$ cat src/rtl/pipe_stall_ctrl_if.sv
// ---------------------------------------------------------------------------
// pipe_stall_ctrl_if
//   Bundles the hazard-detection inputs, the data-memory handshake and the
//   per-pipeline-register strobes that the stall controller exchanges with
//   the datapath.
//
//   master modport : the stall controller (reads hazard/memory status,
//                    drives enables, flushes, dmem_req and status)
//   slave modport  : the datapath side (drives hazard/memory status,
//                    consumes enables, flushes, dmem_req and status)
//
//   Signals
//     ID_rs, ID_rt      source registers of the instruction in ID
//     EX_MemRead        instruction in EX is a load
//     EX_wreg           destination register of the instruction in EX
//     EX_br_taken       branch/jump in EX resolved taken
//     MEM_MemRead       load in MEM
//     MEM_MemWrite      store in MEM
//     dmem_ready        data memory completes its access this cycle
//     dmem_req          data memory access request
//     PC_en .. MEM_WB_en                      register load enables
//     IF_ID_flush, ID_EX_flush, MEM_WB_flush  load a bubble
//     mem_err           sticky memory-timeout flag
//     stall_cnt         saturating count of cycles with PC_en low
// ---------------------------------------------------------------------------
interface pipe_stall_ctrl_if #(
   parameter int STALL_W = 16
);
   logic [4:0]         ID_rs;
   logic [4:0]         ID_rt;
   logic               EX_MemRead;
   logic [4:0]         EX_wreg;
   logic               EX_br_taken;
   logic               MEM_MemRead;
   logic               MEM_MemWrite;
   logic               dmem_ready;
   logic               dmem_req;
   logic               PC_en;
   logic               IF_ID_en;
   logic               ID_EX_en;
   logic               EX_MEM_en;
   logic               MEM_WB_en;
   logic               IF_ID_flush;
   logic               ID_EX_flush;
   logic               MEM_WB_flush;
   logic               mem_err;
   logic [STALL_W-1:0] stall_cnt;

   // The controller observes hazards and memory status and drives the strobes
   modport master (
      input  ID_rs, ID_rt, EX_MemRead, EX_wreg, EX_br_taken,
      input  MEM_MemRead, MEM_MemWrite, dmem_ready,
      output dmem_req, PC_en, IF_ID_en, ID_EX_en, EX_MEM_en, MEM_WB_en,
      output IF_ID_flush, ID_EX_flush, MEM_WB_flush, mem_err, stall_cnt
   );

   // The datapath reports hazards and memory status and obeys the strobes
   modport slave (
      output ID_rs, ID_rt, EX_MemRead, EX_wreg, EX_br_taken,
      output MEM_MemRead, MEM_MemWrite, dmem_ready,
      input  dmem_req, PC_en, IF_ID_en, ID_EX_en, EX_MEM_en, MEM_WB_en,
      input  IF_ID_flush, ID_EX_flush, MEM_WB_flush, mem_err, stall_cnt
   );
endinterface

$ cat src/rtl/pipe_stall_ctrl.sv
// ---------------------------------------------------------------------------
// pipe_stall_ctrl
//   Central stall/flush sequencer for the IF_ID, ID_EX, EX_MEM and MEM_WB
//   pipeline registers of a 5-stage pipeline. It freezes the pipeline while
//   the data memory is busy, squashes the two younger instructions on a taken
//   branch, and inserts one bubble for a load-use hazard. A sticky flag
//   records a memory access that never completed, and a saturating counter
//   tallies the cycles in which the PC was held.
//
//   Ports
//     clk   in   rising-edge clock
//     rst   in   asynchronous reset, active-high
//     bus   master modport of pipe_stall_ctrl_if (hazard inputs, memory
//           handshake, register enables/flushes, mem_err, stall_cnt)
//
//   Parameters
//     MAX_WAIT  cycles allowed in MEM_WAIT before declaring a timeout (>=2)
//     WAIT_W    width of the wait counter, must hold MAX_WAIT
//     STALL_W   width of the saturating stall-cycle counter
// ---------------------------------------------------------------------------
module pipe_stall_ctrl #(
   parameter int MAX_WAIT = 16,
   parameter int WAIT_W   = 5,
   parameter int STALL_W  = 16
) (
   input logic               clk,
   input logic               rst,
   pipe_stall_ctrl_if.master bus
);

   typedef enum logic {
      RUN,
      MEM_WAIT
   } state_t;

   localparam logic [WAIT_W-1:0] MaxWaitC = WAIT_W'(MAX_WAIT);

   state_t             state_q, state_d;
   logic [WAIT_W-1:0]  waitCnt_q, waitCnt_d;
   logic               memErr_q, memErr_d;
   logic [STALL_W-1:0] stallCnt_q, stallCnt_d;

   logic memOp;
   logic luHaz;
   logic memStall;
   logic dmemReq;
   logic pcEn, ifIdEn, idExEn, exMemEn, memWbEn;
   logic ifIdFlush, idExFlush, memWbFlush;

   // A memory stage access is pending whenever MEM holds a load or a store.
   // A load-use hazard exists when the load in EX writes a real register
   // (never $0) that the instruction in ID wants to read.
   always_comb begin
      memOp = bus.MEM_MemRead | bus.MEM_MemWrite;
      luHaz = bus.EX_MemRead && (bus.EX_wreg != 5'd0) &&
              ((bus.EX_wreg == bus.ID_rs) || (bus.EX_wreg == bus.ID_rt));
   end

   // Next-state and strobe logic. The state only tells us whether we are
   // frozen on an outstanding memory access; everything else is decided from
   // this cycle's inputs so the strobes take effect in the same cycle.
   // Priority is memory freeze, then branch squash, then load-use bubble.
   // Leaving MEM_WAIT (ready or timed out) behaves exactly like a RUN cycle
   // with no memory stall, so branch and load-use get re-evaluated there.
   always_comb begin
      state_d    = state_q;
      waitCnt_d  = waitCnt_q;
      memErr_d   = memErr_q;
      memStall   = 1'b0;
      dmemReq    = 1'b0;
      pcEn       = 1'b1;
      ifIdEn     = 1'b1;
      idExEn     = 1'b1;
      exMemEn    = 1'b1;
      memWbEn    = 1'b1;
      ifIdFlush  = 1'b0;
      idExFlush  = 1'b0;
      memWbFlush = 1'b0;

      case (state_q)
         RUN: begin
            dmemReq = memOp;
            if (memOp && !bus.dmem_ready) begin
               memStall  = 1'b1;
               state_d   = MEM_WAIT;
               waitCnt_d = WAIT_W'(1);
            end
         end
         MEM_WAIT: begin
            dmemReq = 1'b1;
            if (bus.dmem_ready) begin
               state_d   = RUN;
               waitCnt_d = '0;
            end else if (waitCnt_q < MaxWaitC) begin
               memStall  = 1'b1;
               waitCnt_d = waitCnt_q + 1'b1;
            end else begin
               memErr_d  = 1'b1;
               state_d   = RUN;
               waitCnt_d = '0;
            end
         end
         default: begin
            state_d   = RUN;
            waitCnt_d = '0;
         end
      endcase

      if (memStall) begin
         pcEn       = 1'b0;
         ifIdEn     = 1'b0;
         idExEn     = 1'b0;
         exMemEn    = 1'b0;
         memWbFlush = 1'b1;
      end else if (bus.EX_br_taken) begin
         ifIdFlush  = 1'b1;
         idExFlush  = 1'b1;
      end else if (luHaz) begin
         pcEn       = 1'b0;
         ifIdEn     = 1'b0;
         idExFlush  = 1'b1;
      end

      stallCnt_d = stallCnt_q;
      if (!pcEn && (stallCnt_q != '1)) begin
         stallCnt_d = stallCnt_q + 1'b1;
      end
   end

   // State, wait counter, sticky error and stall counter. Reset drops any
   // outstanding access and returns straight to RUN.
   always_ff @(posedge clk or posedge rst) begin
      if (rst) begin
         state_q    <= RUN;
         waitCnt_q  <= '0;
         memErr_q   <= 1'b0;
         stallCnt_q <= '0;
      end else begin
         state_q    <= state_d;
         waitCnt_q  <= waitCnt_d;
         memErr_q   <= memErr_d;
         stallCnt_q <= stallCnt_d;
      end
   end

   // The strobes are combinational, so they are forced low while reset is
   // held; otherwise the RUN defaults would leak out during reset.
   always_comb begin
      bus.dmem_req     = dmemReq    & ~rst;
      bus.PC_en        = pcEn       & ~rst;
      bus.IF_ID_en     = ifIdEn     & ~rst;
      bus.ID_EX_en     = idExEn     & ~rst;
      bus.EX_MEM_en    = exMemEn    & ~rst;
      bus.MEM_WB_en    = memWbEn    & ~rst;
      bus.IF_ID_flush  = ifIdFlush  & ~rst;
      bus.ID_EX_flush  = idExFlush  & ~rst;
      bus.MEM_WB_flush = memWbFlush & ~rst;
      bus.mem_err      = memErr_q;
      bus.stall_cnt    = stallCnt_q;
   end

endmodule

$ cat src/flat_wrapper.sv
// flat-port wrapper written by rule: the top's interface ports become plain ports
module pipe_stall_ctrl_flat 
#(
   parameter int MAX_WAIT = 16,
   parameter int WAIT_W   = 5,
   parameter int STALL_W  = 16
)
  (clk, rst, bus_ID_rs, bus_ID_rt, bus_EX_MemRead, bus_EX_wreg, bus_EX_br_taken, bus_MEM_MemRead, bus_MEM_MemWrite, bus_dmem_ready, bus_dmem_req, bus_PC_en, bus_IF_ID_en, bus_ID_EX_en, bus_EX_MEM_en, bus_MEM_WB_en, bus_IF_ID_flush, bus_ID_EX_flush, bus_MEM_WB_flush, bus_mem_err, bus_stall_cnt);
  pipe_stall_ctrl_if #(.STALL_W(STALL_W)) bus_i ();
  input logic clk;
  input logic rst;
  input wire logic [$bits(bus_i.ID_rs)-1:0] bus_ID_rs;
  input wire logic [$bits(bus_i.ID_rt)-1:0] bus_ID_rt;
  input wire logic [$bits(bus_i.EX_MemRead)-1:0] bus_EX_MemRead;
  input wire logic [$bits(bus_i.EX_wreg)-1:0] bus_EX_wreg;
  input wire logic [$bits(bus_i.EX_br_taken)-1:0] bus_EX_br_taken;
  input wire logic [$bits(bus_i.MEM_MemRead)-1:0] bus_MEM_MemRead;
  input wire logic [$bits(bus_i.MEM_MemWrite)-1:0] bus_MEM_MemWrite;
  input wire logic [$bits(bus_i.dmem_ready)-1:0] bus_dmem_ready;
  output wire logic [$bits(bus_i.dmem_req)-1:0] bus_dmem_req;
  output wire logic [$bits(bus_i.PC_en)-1:0] bus_PC_en;
  output wire logic [$bits(bus_i.IF_ID_en)-1:0] bus_IF_ID_en;
  output wire logic [$bits(bus_i.ID_EX_en)-1:0] bus_ID_EX_en;
  output wire logic [$bits(bus_i.EX_MEM_en)-1:0] bus_EX_MEM_en;
  output wire logic [$bits(bus_i.MEM_WB_en)-1:0] bus_MEM_WB_en;
  output wire logic [$bits(bus_i.IF_ID_flush)-1:0] bus_IF_ID_flush;
  output wire logic [$bits(bus_i.ID_EX_flush)-1:0] bus_ID_EX_flush;
  output wire logic [$bits(bus_i.MEM_WB_flush)-1:0] bus_MEM_WB_flush;
  output wire logic [$bits(bus_i.mem_err)-1:0] bus_mem_err;
  output wire logic [$bits(bus_i.stall_cnt)-1:0] bus_stall_cnt;
  assign bus_i.ID_rs = bus_ID_rs;
  assign bus_i.ID_rt = bus_ID_rt;
  assign bus_i.EX_MemRead = bus_EX_MemRead;
  assign bus_i.EX_wreg = bus_EX_wreg;
  assign bus_i.EX_br_taken = bus_EX_br_taken;
  assign bus_i.MEM_MemRead = bus_MEM_MemRead;
  assign bus_i.MEM_MemWrite = bus_MEM_MemWrite;
  assign bus_i.dmem_ready = bus_dmem_ready;
  assign bus_dmem_req = bus_i.dmem_req;
  assign bus_PC_en = bus_i.PC_en;
  assign bus_IF_ID_en = bus_i.IF_ID_en;
  assign bus_ID_EX_en = bus_i.ID_EX_en;
  assign bus_EX_MEM_en = bus_i.EX_MEM_en;
  assign bus_MEM_WB_en = bus_i.MEM_WB_en;
  assign bus_IF_ID_flush = bus_i.IF_ID_flush;
  assign bus_ID_EX_flush = bus_i.ID_EX_flush;
  assign bus_MEM_WB_flush = bus_i.MEM_WB_flush;
  assign bus_mem_err = bus_i.mem_err;
  assign bus_stall_cnt = bus_i.stall_cnt;
  pipe_stall_ctrl #(.MAX_WAIT(MAX_WAIT), .WAIT_W(WAIT_W), .STALL_W(STALL_W)) u_core (.clk(clk), .rst(rst), .bus(bus_i));
endmodule
$ cat config.mk
export PLATFORM = ihp-sg13g2
export DESIGN_NAME = pipe_stall_ctrl_flat
export DESIGN_NICKNAME = d
export VERILOG_FILES = /design/src/rtl/pipe_stall_ctrl_if.sv /design/src/rtl/pipe_stall_ctrl.sv /design/src/flat_wrapper.sv
export SDC_FILE = /design/constraint.sdc
export NUM_CORES = 1
export LEC_CHECK = 0
export BUFFER_PORTS_ARGS = -buffer_cell sg13g2_buf_2
export CAP_MARGIN = 20
export CORE_UTILIZATION = 50
export CTS_BUF_LIST = sg13g2_buf_8
export CTS_CLUSTER_SIZE = 5
export DETAILED_ROUTE_END_ITERATION = 8
export HOLD_SLACK_MARGIN = 0.06
export PLACE_DENSITY_LB_ADDON = 0.2
export RECOVER_POWER = 50
export SETUP_SLACK_MARGIN = 0.02
export SYNTH_ARGS = -nofsm -noshare
export SYNTH_HDL_FRONTEND = slang
export SYNTH_SLANG_ARGS = --single-unit
$ cat constraint.sdc
create_clock -name clk -period 1.6 [get_ports clk]
set_input_delay 0.32 -clock clk [delete_from_list [all_inputs] [get_ports clk]]
set_output_delay 0.32 -clock clk [all_outputs]
set_load 0.02 [all_outputs]
==> results.cfg, run 1 <==
[logic_synthesis]
avgSynthCellArea_sq_um = 17.42
yosysSeqAreaShare_pct = 49.76
yosys-top-cells-area = dfrbpq_1, xnor2_1, xor2_1
syn-num-nets = 152
yosys.area.top_type = dfrbpq_1
yosysWarnings = 1
synth_cells = 130
synth.distinct_cells = 25
ys_ff_latch = 23
yosysMostFrequentCell = dfrbpq_1
netlist_top_cells_count = dfrbpq_1, xnor2_1, nor2_1
synth_area_sq_mm = 0.002264
synth_top_area_share_pct = 49.76
yosys_most_used_dff = dfrbpq_1

[finish]
area_growth_pct = 23.00
num-fill-cells = 219
antenna_cells = 0
fin_area_sq_mm = 0.002785
finalNonFillerCells = 187
post-route-util_pct = 64.96
layout-drive-gt1-share_pct = 18.72
nets = 210

[clock_network]
cts_setup_buffers = 0
numCtsBuffers = 5
ctsHoldBuffers = 0
cts.sinks = 23
cts_tree = built
cts.clk_slew.worst_paths_ns = 0.03
clockRootBuffer = buf_8
cts_resized = 0
clk_latency_ns = 0.14
htree_num_levels = 2
clock_path_buffers = 2

[drt]
wl_metal3_microns = 2070
final_antenna_net_count = 0
vias_per_cell = 5.636
drc = 0
wl_microns = 4261
metal2Wirelength_microns = 2166
num_vias = 1054
wl_per_cell_microns = 22.79
dr.pass1.iters = 4
dr_wl_metal4_microns = 23
drtIter0Drc = 41

[setup_path]
crit_family = simple AND/OR/NAND/NOR gates
r2r-start = u_core.bus.stall_cnt[0]
r2r-end = u_core.bus.stall_cnt[14]
critPathLaunchType = input port
rrSetupSlack_ns = 0.17
cp_num_cells = 7
crit_chain = buf_2 > nor3_1 > nand2b_1 > inv_1 > nor2_1 > nor2b_1 > buf_2
path_buf_inv = 3
crit_path_end_kind = output pin
worstPathRequired_ns = 1.28
arrival_ns = 1.11
worst_path_largest_cell_delay_ns = 0.16
crit_type = input port to output pin
crit_top_cell = buf_2
slowest_stage = nor2b_1
worst-path-max-fanout = 5
ff2ff_path_depth = 5
crit_path_end = bus_IF_ID_en
critPathLaunch = bus_MEM_MemRead

[sta]
finalSetupTns_ns = 0
drv_fanout = 0
hold_viol = 0
slew_violations = 0
worst_pin_slew_ns = 0.2408
setup_slack_ns = 0.1680
period_minus_slack_ns = 1.432
min_period_over_period_pct = 89.50
relSlewSlack_pct = 90.40
rsz0062_at_grt = no
fmax_mhz = 698.3
setup_violations = 0
holdWs_ns = 0.2802
fin_skew_ns = 0.004107

[grt]
grt_pass1_wl_microns = 6976
antenna_found_initial = 0
grt_max_degree = 9
gr-usage-all-layers_pct = 6.086
grt_pass1_vias = 1160
grt_overflow = 0

[status]
status = finished, final reports clean

[pwr]
power_mw = 1.656
ir_drop_v = 0.004136
p_per_area_mw_per_mm2 = 594.5
p_leak_nw = 110.7

[die]
die_height_microns = 102.3
fp.dieArea_sq_mm = 0.01046
pin_count = 48
core_sq_mm = 0.004287
initial_utilization_pct = 52.81
fp.dieW_microns = 102.3
placementRows = 17
nWellTaps = 0

[placed_design]
hpwl_microns = 3539
placed_cell_area_sq_mm = 0.002698
pre_cts_ws_ns = 0.07249
gp_congestion = 0.5677
port_buffers = 47
dp.cells = 181

[worst_hold_path]
hp-class = register to register

[run]
drv_cap = 0
==> cell usage in the layout (no fill, tap or decap), types with 3 or more instances in the layout <==
cell type / netlist / routed
a21oi_1: 8 / 8
and2_1: 5 / 5
buf_1: 2 / 27
buf_2: 0 / 28
buf_8: 1 / 5
dfrbpq_1: 23 / 23
inv_1: 5 / 6
nand2_1: 6 / 6
nand3_1: 11 / 11
nand4_1: 7 / 7
nor2_1: 12 / 12
nor2b_1: 4 / 4
nor3_1: 3 / 3
o21ai_1: 3 / 3
xnor2_1: 14 / 14
xor2_1: 10 / 10
==> layer usage <==
layer   share of wire [%]  global-route usage, %  vias up
Metal1                  -                      -      577
Metal2                 51                  14.21      468
Metal3                 49                  10.59        9
Metal4               0.54                      0        0
Metal5                  0                      0        -
==> final cells by class <==
| class | instances | area (sq um) | share of cell area [%] |
|---|---|---|---|
| Timing Repair Buffer | 55 | 450.0 | 16.16 |
| Multi-Input combinational cell | 98 | 1058 | 37.98 |
| Sequential cell | 23 | 1127 | 40.46 |
| Clock inverter | 1 | 5.443 | 0.1954 |
| Inverter | 5 | 27.22 | 0.9772 |
| Clock buffer | 5 | 117.9 | 4.235 |
==> worst reg2reg max path, delay by kind of cell, from the launching register on <==
kind | cells | stage delay [ns]
simple gates | 4 | 0.93
flops | 1 | 0.22
mux | 1 | 0.17
==> registers in the layout (all words and copies together), names as in the netlist <==
signal	flops
u_core.waitCnt_q	5
u_core.bus.mem_err	1
u_core.bus.stall_cnt	16
u_core.state_q	1
==> cell families after synthesis <==
kind of cell / count (synthesis) / synth area share (%)
multiplexers: 1 / 0.8013
AND/OR/NAND/NOR: 58 / 24.04
AO/OA/AOI/OAI: 15 / 6.487
buffers and inverters: 9 / 3.526
flip-flops: 23 / 49.76
XOR/XNOR: 24 / 15.39
==> worst min-delay path by stage <==
stage	start	slack, ns	end	cells past startpoint
5_1_grt	u_core.bus.mem_err	0.29	u_core.bus.mem_err	1
6_report	u_core.bus.mem_err	0.28	u_core.bus.mem_err	1
3_5_place_dp	u_core.bus.mem_err	0.28	u_core.bus.mem_err	1
3_3_place_gp	u_core.bus.mem_err	0.27	u_core.bus.mem_err	1
2_1_floorplan	u_core.waitCnt_q[3]	0.26	u_core.waitCnt_q[3]	1
4_1_cts	u_core.bus.mem_err	0.28	u_core.bus.mem_err	1
==> report_power, final <==
group	switching [mW]	internal (mW)	total (mW)
registers	0.0769	0.940	1.02
clock network	0.139	0.232	0.371
logic	0.151	0.116	0.267
total	0.367	1.29	1.66
No activity file was read; power rests on OpenSTA's default activity.
==> run 2, diff against run 1 <==
--- a/config.mk
+++ b/config.mk
@@ -12,9 +12,11 @@
 export CTS_CLUSTER_SIZE = 5
 export DETAILED_ROUTE_END_ITERATION = 8
 export HOLD_SLACK_MARGIN = 0.06
+export MAX_ROUTING_LAYER = Metal4
 export PLACE_DENSITY_LB_ADDON = 0.2
 export RECOVER_POWER = 50
 export SETUP_SLACK_MARGIN = 0.02
+export SLEW_MARGIN = 20
 export SYNTH_ARGS = -nofsm -noshare
 export SYNTH_HDL_FRONTEND = slang
 export SYNTH_SLANG_ARGS = --single-unit
==> run 2 against run 1 <==
Compared with the run above:
- hold slack got worse by 0.0028 ns
- clock power about the same
- global-route usage increased by 2.4 points
- combinational power about the same
- maximum frequency shrank 0.28%
- register-to-register slack barely moved
- core utilization is the same
- critical endpoint is now u_core.bus.stall_cnt[14]
- highest routed layer unchanged
==> results.cfg, run 2 (synthesized netlist as in run 1, its figures left out) <==
[status]
status = finished, final reports clean

[drt]
vias_per_cell = 5.604
drc = 0
wl_microns = 4273
final_antenna_net_count = 0
dr.pass1.iters = 4
num_vias = 1048
drtIter0Drc = 37
wl_per_cell_microns = 22.85

[setup_path]
crit_path_end_kind = register
slowest_stage = nor3_1
r2r-end = u_core.bus.stall_cnt[14]
crit_top_cell = and4_1
crit_type = register to register
worst_path_largest_cell_delay_ns = 0.26
worst-path-max-fanout = 5
arrival_ns = 1.46
critPathLaunchType = register
crit_family = simple AND/OR/NAND/NOR gates
ff2ff_path_depth = 5
r2r-start = u_core.bus.stall_cnt[0]
rrSetupSlack_ns = 0.16
crit_chain = and4_1 > nand4_1 > nor3_1 > and4_1 > mux2_1
path_buf_inv = 0
worstPathRequired_ns = 1.62

[grt]
antenna_found_initial = 0
grt_overflow = 0
grt_pass1_vias = 1164
grt_max_degree = 9
gr-usage-all-layers_pct = 8.532
grt_pass1_wl_microns = 6998

[worst_hold_path]
hp-class = register to register
holdCritStartpoint = u_core.bus.mem_err
holdPathEnd = u_core.bus.mem_err
holdPathStages = 1

[clock_network]
clk_latency_ns = 0.14
cts_tree = built
numCtsBuffers = 5
cts_resized = 0
ctsHoldBuffers = 0
cts.sinks = 23
cts.clk_slew.worst_paths_ns = 0.03
clock_path_buffers = 2
htree_num_levels = 2
cts_setup_buffers = 0
clockRootBuffer = buf_8

[die]
placementRows = 17
nWellTaps = 0
core_sq_mm = 0.004287
pin_count = 48
fp.dieW_microns = 102.3
fp.dieArea_sq_mm = 0.01046
die_height_microns = 102.3
initial_utilization_pct = 52.81

[sta]
fin_skew_ns = 0.003810
rsz0062_at_grt = no
period_minus_slack_ns = 1.436
drv_fanout = 0
setup_violations = 0
fmax_mhz = 696.4
finalSetupTns_ns = 0
min_period_over_period_pct = 89.75
relSlewSlack_pct = 90.29
hold_viol = 0
worst_pin_slew_ns = 0.2436
setup_slack_ns = 0.1639
slew_violations = 0

[pwr]
p_per_area_mw_per_mm2 = 594.4
p_leak_nw = 110.7
ir_drop_v = 0.004122

[run]
drv_cap = 0

[placed_design]
dp.cells = 181
port_buffers = 47
hpwl_microns = 3539
pre_cts_ws_ns = 0.07249
gp_congestion = 0.7117

[finish]
post-route-util_pct = 64.96
layout_commonest_cell = buf_2
nets = 210
area_growth_pct = 23.00
final_cell_mix = buf_2, buf_1, dfrbpq_1
layout-drive-gt1-share_pct = 18.72
finalNonFillerCells = 187
largest_register_ffs = 16
antenna_cells = 0
==> run 2: metal layers <==
metal / track usage, % / vias up / routed length [microns]
Metal1: - / 576 / -
Metal2: 14.58 / 459 / 2178
Metal3: 10.35 / 13 / 2060
Metal4: 0 / 0 / 34
Metal5: - / - / 0
==> run 2: area by class of cell <==
| cell class | count | area (sq um) |
|---|---|---|
| Fill cell | 219 | 1502 |
| Sequential cell | 23 | 1127 |
| Multi-Input combinational cell | 98 | 1058 |
| Timing Repair Buffer | 55 | 450.0 |
| Clock buffer | 5 | 117.9 |
| Inverter | 5 | 27.22 |
| Clock inverter | 1 | 5.443 |
==> run 2: worst max-delay path by stage <==
stage,cells after the start,endpoint,from,slack [ns]
after detailed placement,8,u_core.bus.stall_cnt[3],bus_EX_wreg[1],0.07
after global placement,8,u_core.bus.stall_cnt[8],bus_EX_wreg[3],0.14
after floorplan,6,bus_PC_en,bus_MEM_MemRead,0.06
after global routing,5,u_core.bus.stall_cnt[14],u_core.bus.stall_cnt[2],0.05
final,5,u_core.bus.stall_cnt[14],u_core.bus.stall_cnt[0],0.16
after CTS,7,bus_IF_ID_en,bus_MEM_MemRead,0.15
==> run 2: where the power goes <==
part / internal [mW] / switching, mW
Clock: 0.232 / 0.139
Combinational: 0.116 / 0.151
Sequential: 0.940 / 0.0767
==> run 2: worst reg2reg max path, stage delays in order, from the launching register on <==
cell	delay, ns
dfrbpq_1	0.22
and4_1	0.22
nand4_1	0.22
nor3_1	0.26
and4_1	0.24
mux2_1	0.17
==> run 2: metrics by stage <==
| step | cell area, sq um | hold WS [ns] | power [mW] |
|---|---|---|---|
| 2_1_floorplan | 2264 | 0.2605 | 1.182 |
| 3_3_place_gp | 2698 | 0.2711 | 1.297 |
| 3_5_place_dp | 2698 | 0.2754 | 1.313 |
| 4_1_cts | 2821 | 0.2834 | 1.689 |
| 5_1_grt | 2785 | 0.2950 | 1.731 |
| 6_report | 2785 | 0.2774 | 1.655 |
==> run 3, diff against run 2 <==
--- a/config.mk
+++ b/config.mk
@@ -14,9 +14,8 @@
 export HOLD_SLACK_MARGIN = 0.06
 export MAX_ROUTING_LAYER = Metal4
 export PLACE_DENSITY_LB_ADDON = 0.2
-export RECOVER_POWER = 50
 export SETUP_SLACK_MARGIN = 0.02
-export SLEW_MARGIN = 20
+export SLEW_MARGIN = 10
 export SYNTH_ARGS = -nofsm -noshare
 export SYNTH_HDL_FRONTEND = slang
 export SYNTH_SLANG_ARGS = --single-unit
==> run 3 against run 2 <==
Compared with the run above:
- critical path depth is the same
- non-clock buffer count is the same
- setup slack worse by 0.0022 ns
- register-to-register slack about the same
- highest routed layer unchanged
- cell area increased by 1.3%
- final cell count stayed put
- wire length rose by 0.66%
==> results.cfg, run 3 (synthesized netlist as in run 1, its figures left out) <==
[die]
pin_count = 48
core_sq_mm = 0.004287
initial_utilization_pct = 52.81
die_height_microns = 102.3
nWellTaps = 0
fp.dieArea_sq_mm = 0.01046
fp.dieW_microns = 102.3
placementRows = 17

[setup_path]
crit_chain = and4_1 > nand4_1 > nor3_1 > and4_1 > mux2_1
cp_num_cells = 5
slowest_stage = nor3_1
rrSetupSlack_ns = 0.16
path_buf_inv = 0
worst-path-max-fanout = 5
crit_type = register to register
crit_top_cell = and4_1
worst_path_largest_cell_delay_ns = 0.26
ff2ff_path_depth = 5
crit_path_end_kind = register
arrival_ns = 1.46
critPathLaunchType = register
worstPathRequired_ns = 1.62
crit_family = simple AND/OR/NAND/NOR gates

[sta]
slew_violations = 0
period_minus_slack_ns = 1.438
fmax_mhz = 695.3
setup_violations = 0
finalSetupTns_ns = 0
worst_pin_slew_ns = 0.2416
drv_fanout = 0
rsz0062_at_grt = no
hold_viol = 0
fin_skew_ns = 0.003860
relSlewSlack_pct = 90.36
min_period_over_period_pct = 89.89

[finish]
finalNonFillerCells = 187
layout-drive-gt1-share_pct = 29.41
area_growth_pct = 24.60
nets = 210
final_cell_mix = buf_2, dfrbpq_1, xnor2_1
largest_register_ffs = 16
num-fill-cells = 215
post-route-util_pct = 65.81
antenna_cells = 0
layout_commonest_cell = buf_2

[drt]
num_vias = 1061
dr.pass1.iters = 4
drtIter0Drc = 31
final_antenna_net_count = 0
wl_microns = 4301
vias_per_cell = 5.674
wl_per_cell_microns = 23.00
drc = 0

[clock_network]
cts_setup_buffers = 0
cts.sinks = 23
clock_path_buffers = 2
cts_tree = built
ctsHoldBuffers = 0
clockRootBuffer = buf_8
htree_num_levels = 2
numCtsBuffers = 5
cts.clk_slew.worst_paths_ns = 0.03
clk_latency_ns = 0.14
cts_resized = 0

[grt]
grt_max_degree = 9
gr-usage-all-layers_pct = 8.532
grt_pass1_vias = 1164
antenna_found_initial = 0
grt_overflow = 0
grt_pass1_wl_microns = 6998

[placed_design]
dp.cells = 181
gp_congestion = 0.7117
hpwl_microns = 3539
port_buffers = 47

[pwr]
p_leak_nw = 109.5
p_per_area_mw_per_mm2 = 593.2
ir_drop_v = 0.004131

[run]
drv_cap = 0

[worst_hold_path]
holdPathStages = 1
hp-class = register to register

[status]
status = finished, final reports clean
run 3: layer usage:
metal	vias to the layer above	wire [microns]	global-route usage (%)
Metal1	576	-	-
Metal3	20	2065	10.35
Metal2	465	2180	14.58
Metal5	-	0	-
Metal4	0	54	0
run 3: through the flow:
| stage | power, mW | hold WS, ns | instance area, sq um | setup slack [ns] |
|---|---|---|---|---|
| floorplan | 1.182 | 0.2605 | 2264 | 0.05704 |
| global placement | 1.297 | 0.2711 | 2698 | 0.1388 |
| detailed placement | 1.313 | 0.2754 | 2698 | 0.07249 |
| CTS | 1.689 | 0.2834 | 2821 | 0.1498 |
| global route | 1.748 | 0.2969 | 2821 | 0.04343 |
| finish | 1.674 | 0.2808 | 2821 | 0.1617 |
run 3: area by class of cell:
cell class | instances | area [sq um] | share of cell area [%]
flip-flops and latches | 23 | 1127 | 39.94
multi-input cells | 98 | 1058 | 37.49
repair buffers | 55 | 486.3 | 17.23
clock buffers | 5 | 117.9 | 4.180
inverters | 5 | 27.22 | 0.9646
clock inverters | 1 | 5.443 | 0.1929
run 3: final timing paths:
check / startpoint / end
min in group asynchronous: rst / u_core.state_q
max reg2reg: u_core.bus.stall_cnt[0] / u_core.bus.stall_cnt[14]
max: u_core.bus.stall_cnt[0] / u_core.bus.stall_cnt[14]
max in group asynchronous: rst / u_core.bus.stall_cnt[7]
min: u_core.bus.mem_err / u_core.bus.mem_err
min reg2reg: u_core.bus.mem_err / u_core.bus.mem_err
run 3: worst reg2reg max path, delay by kind of cell (launching register included):
kind	cells	stage delay, ns
and+or+nand+nor	4	0.93
DFF	1	0.22
muxes	1	0.17
run 3: power breakdown:
group / total [mW] / switching [mW] / internal (mW)
Sequential: 1.02 / 0.0789 / 0.941
Clock: 0.370 / 0.137 / 0.232
Combinational: 0.285 / 0.152 / 0.132
Total: 1.67 / 0.369 / 1.30
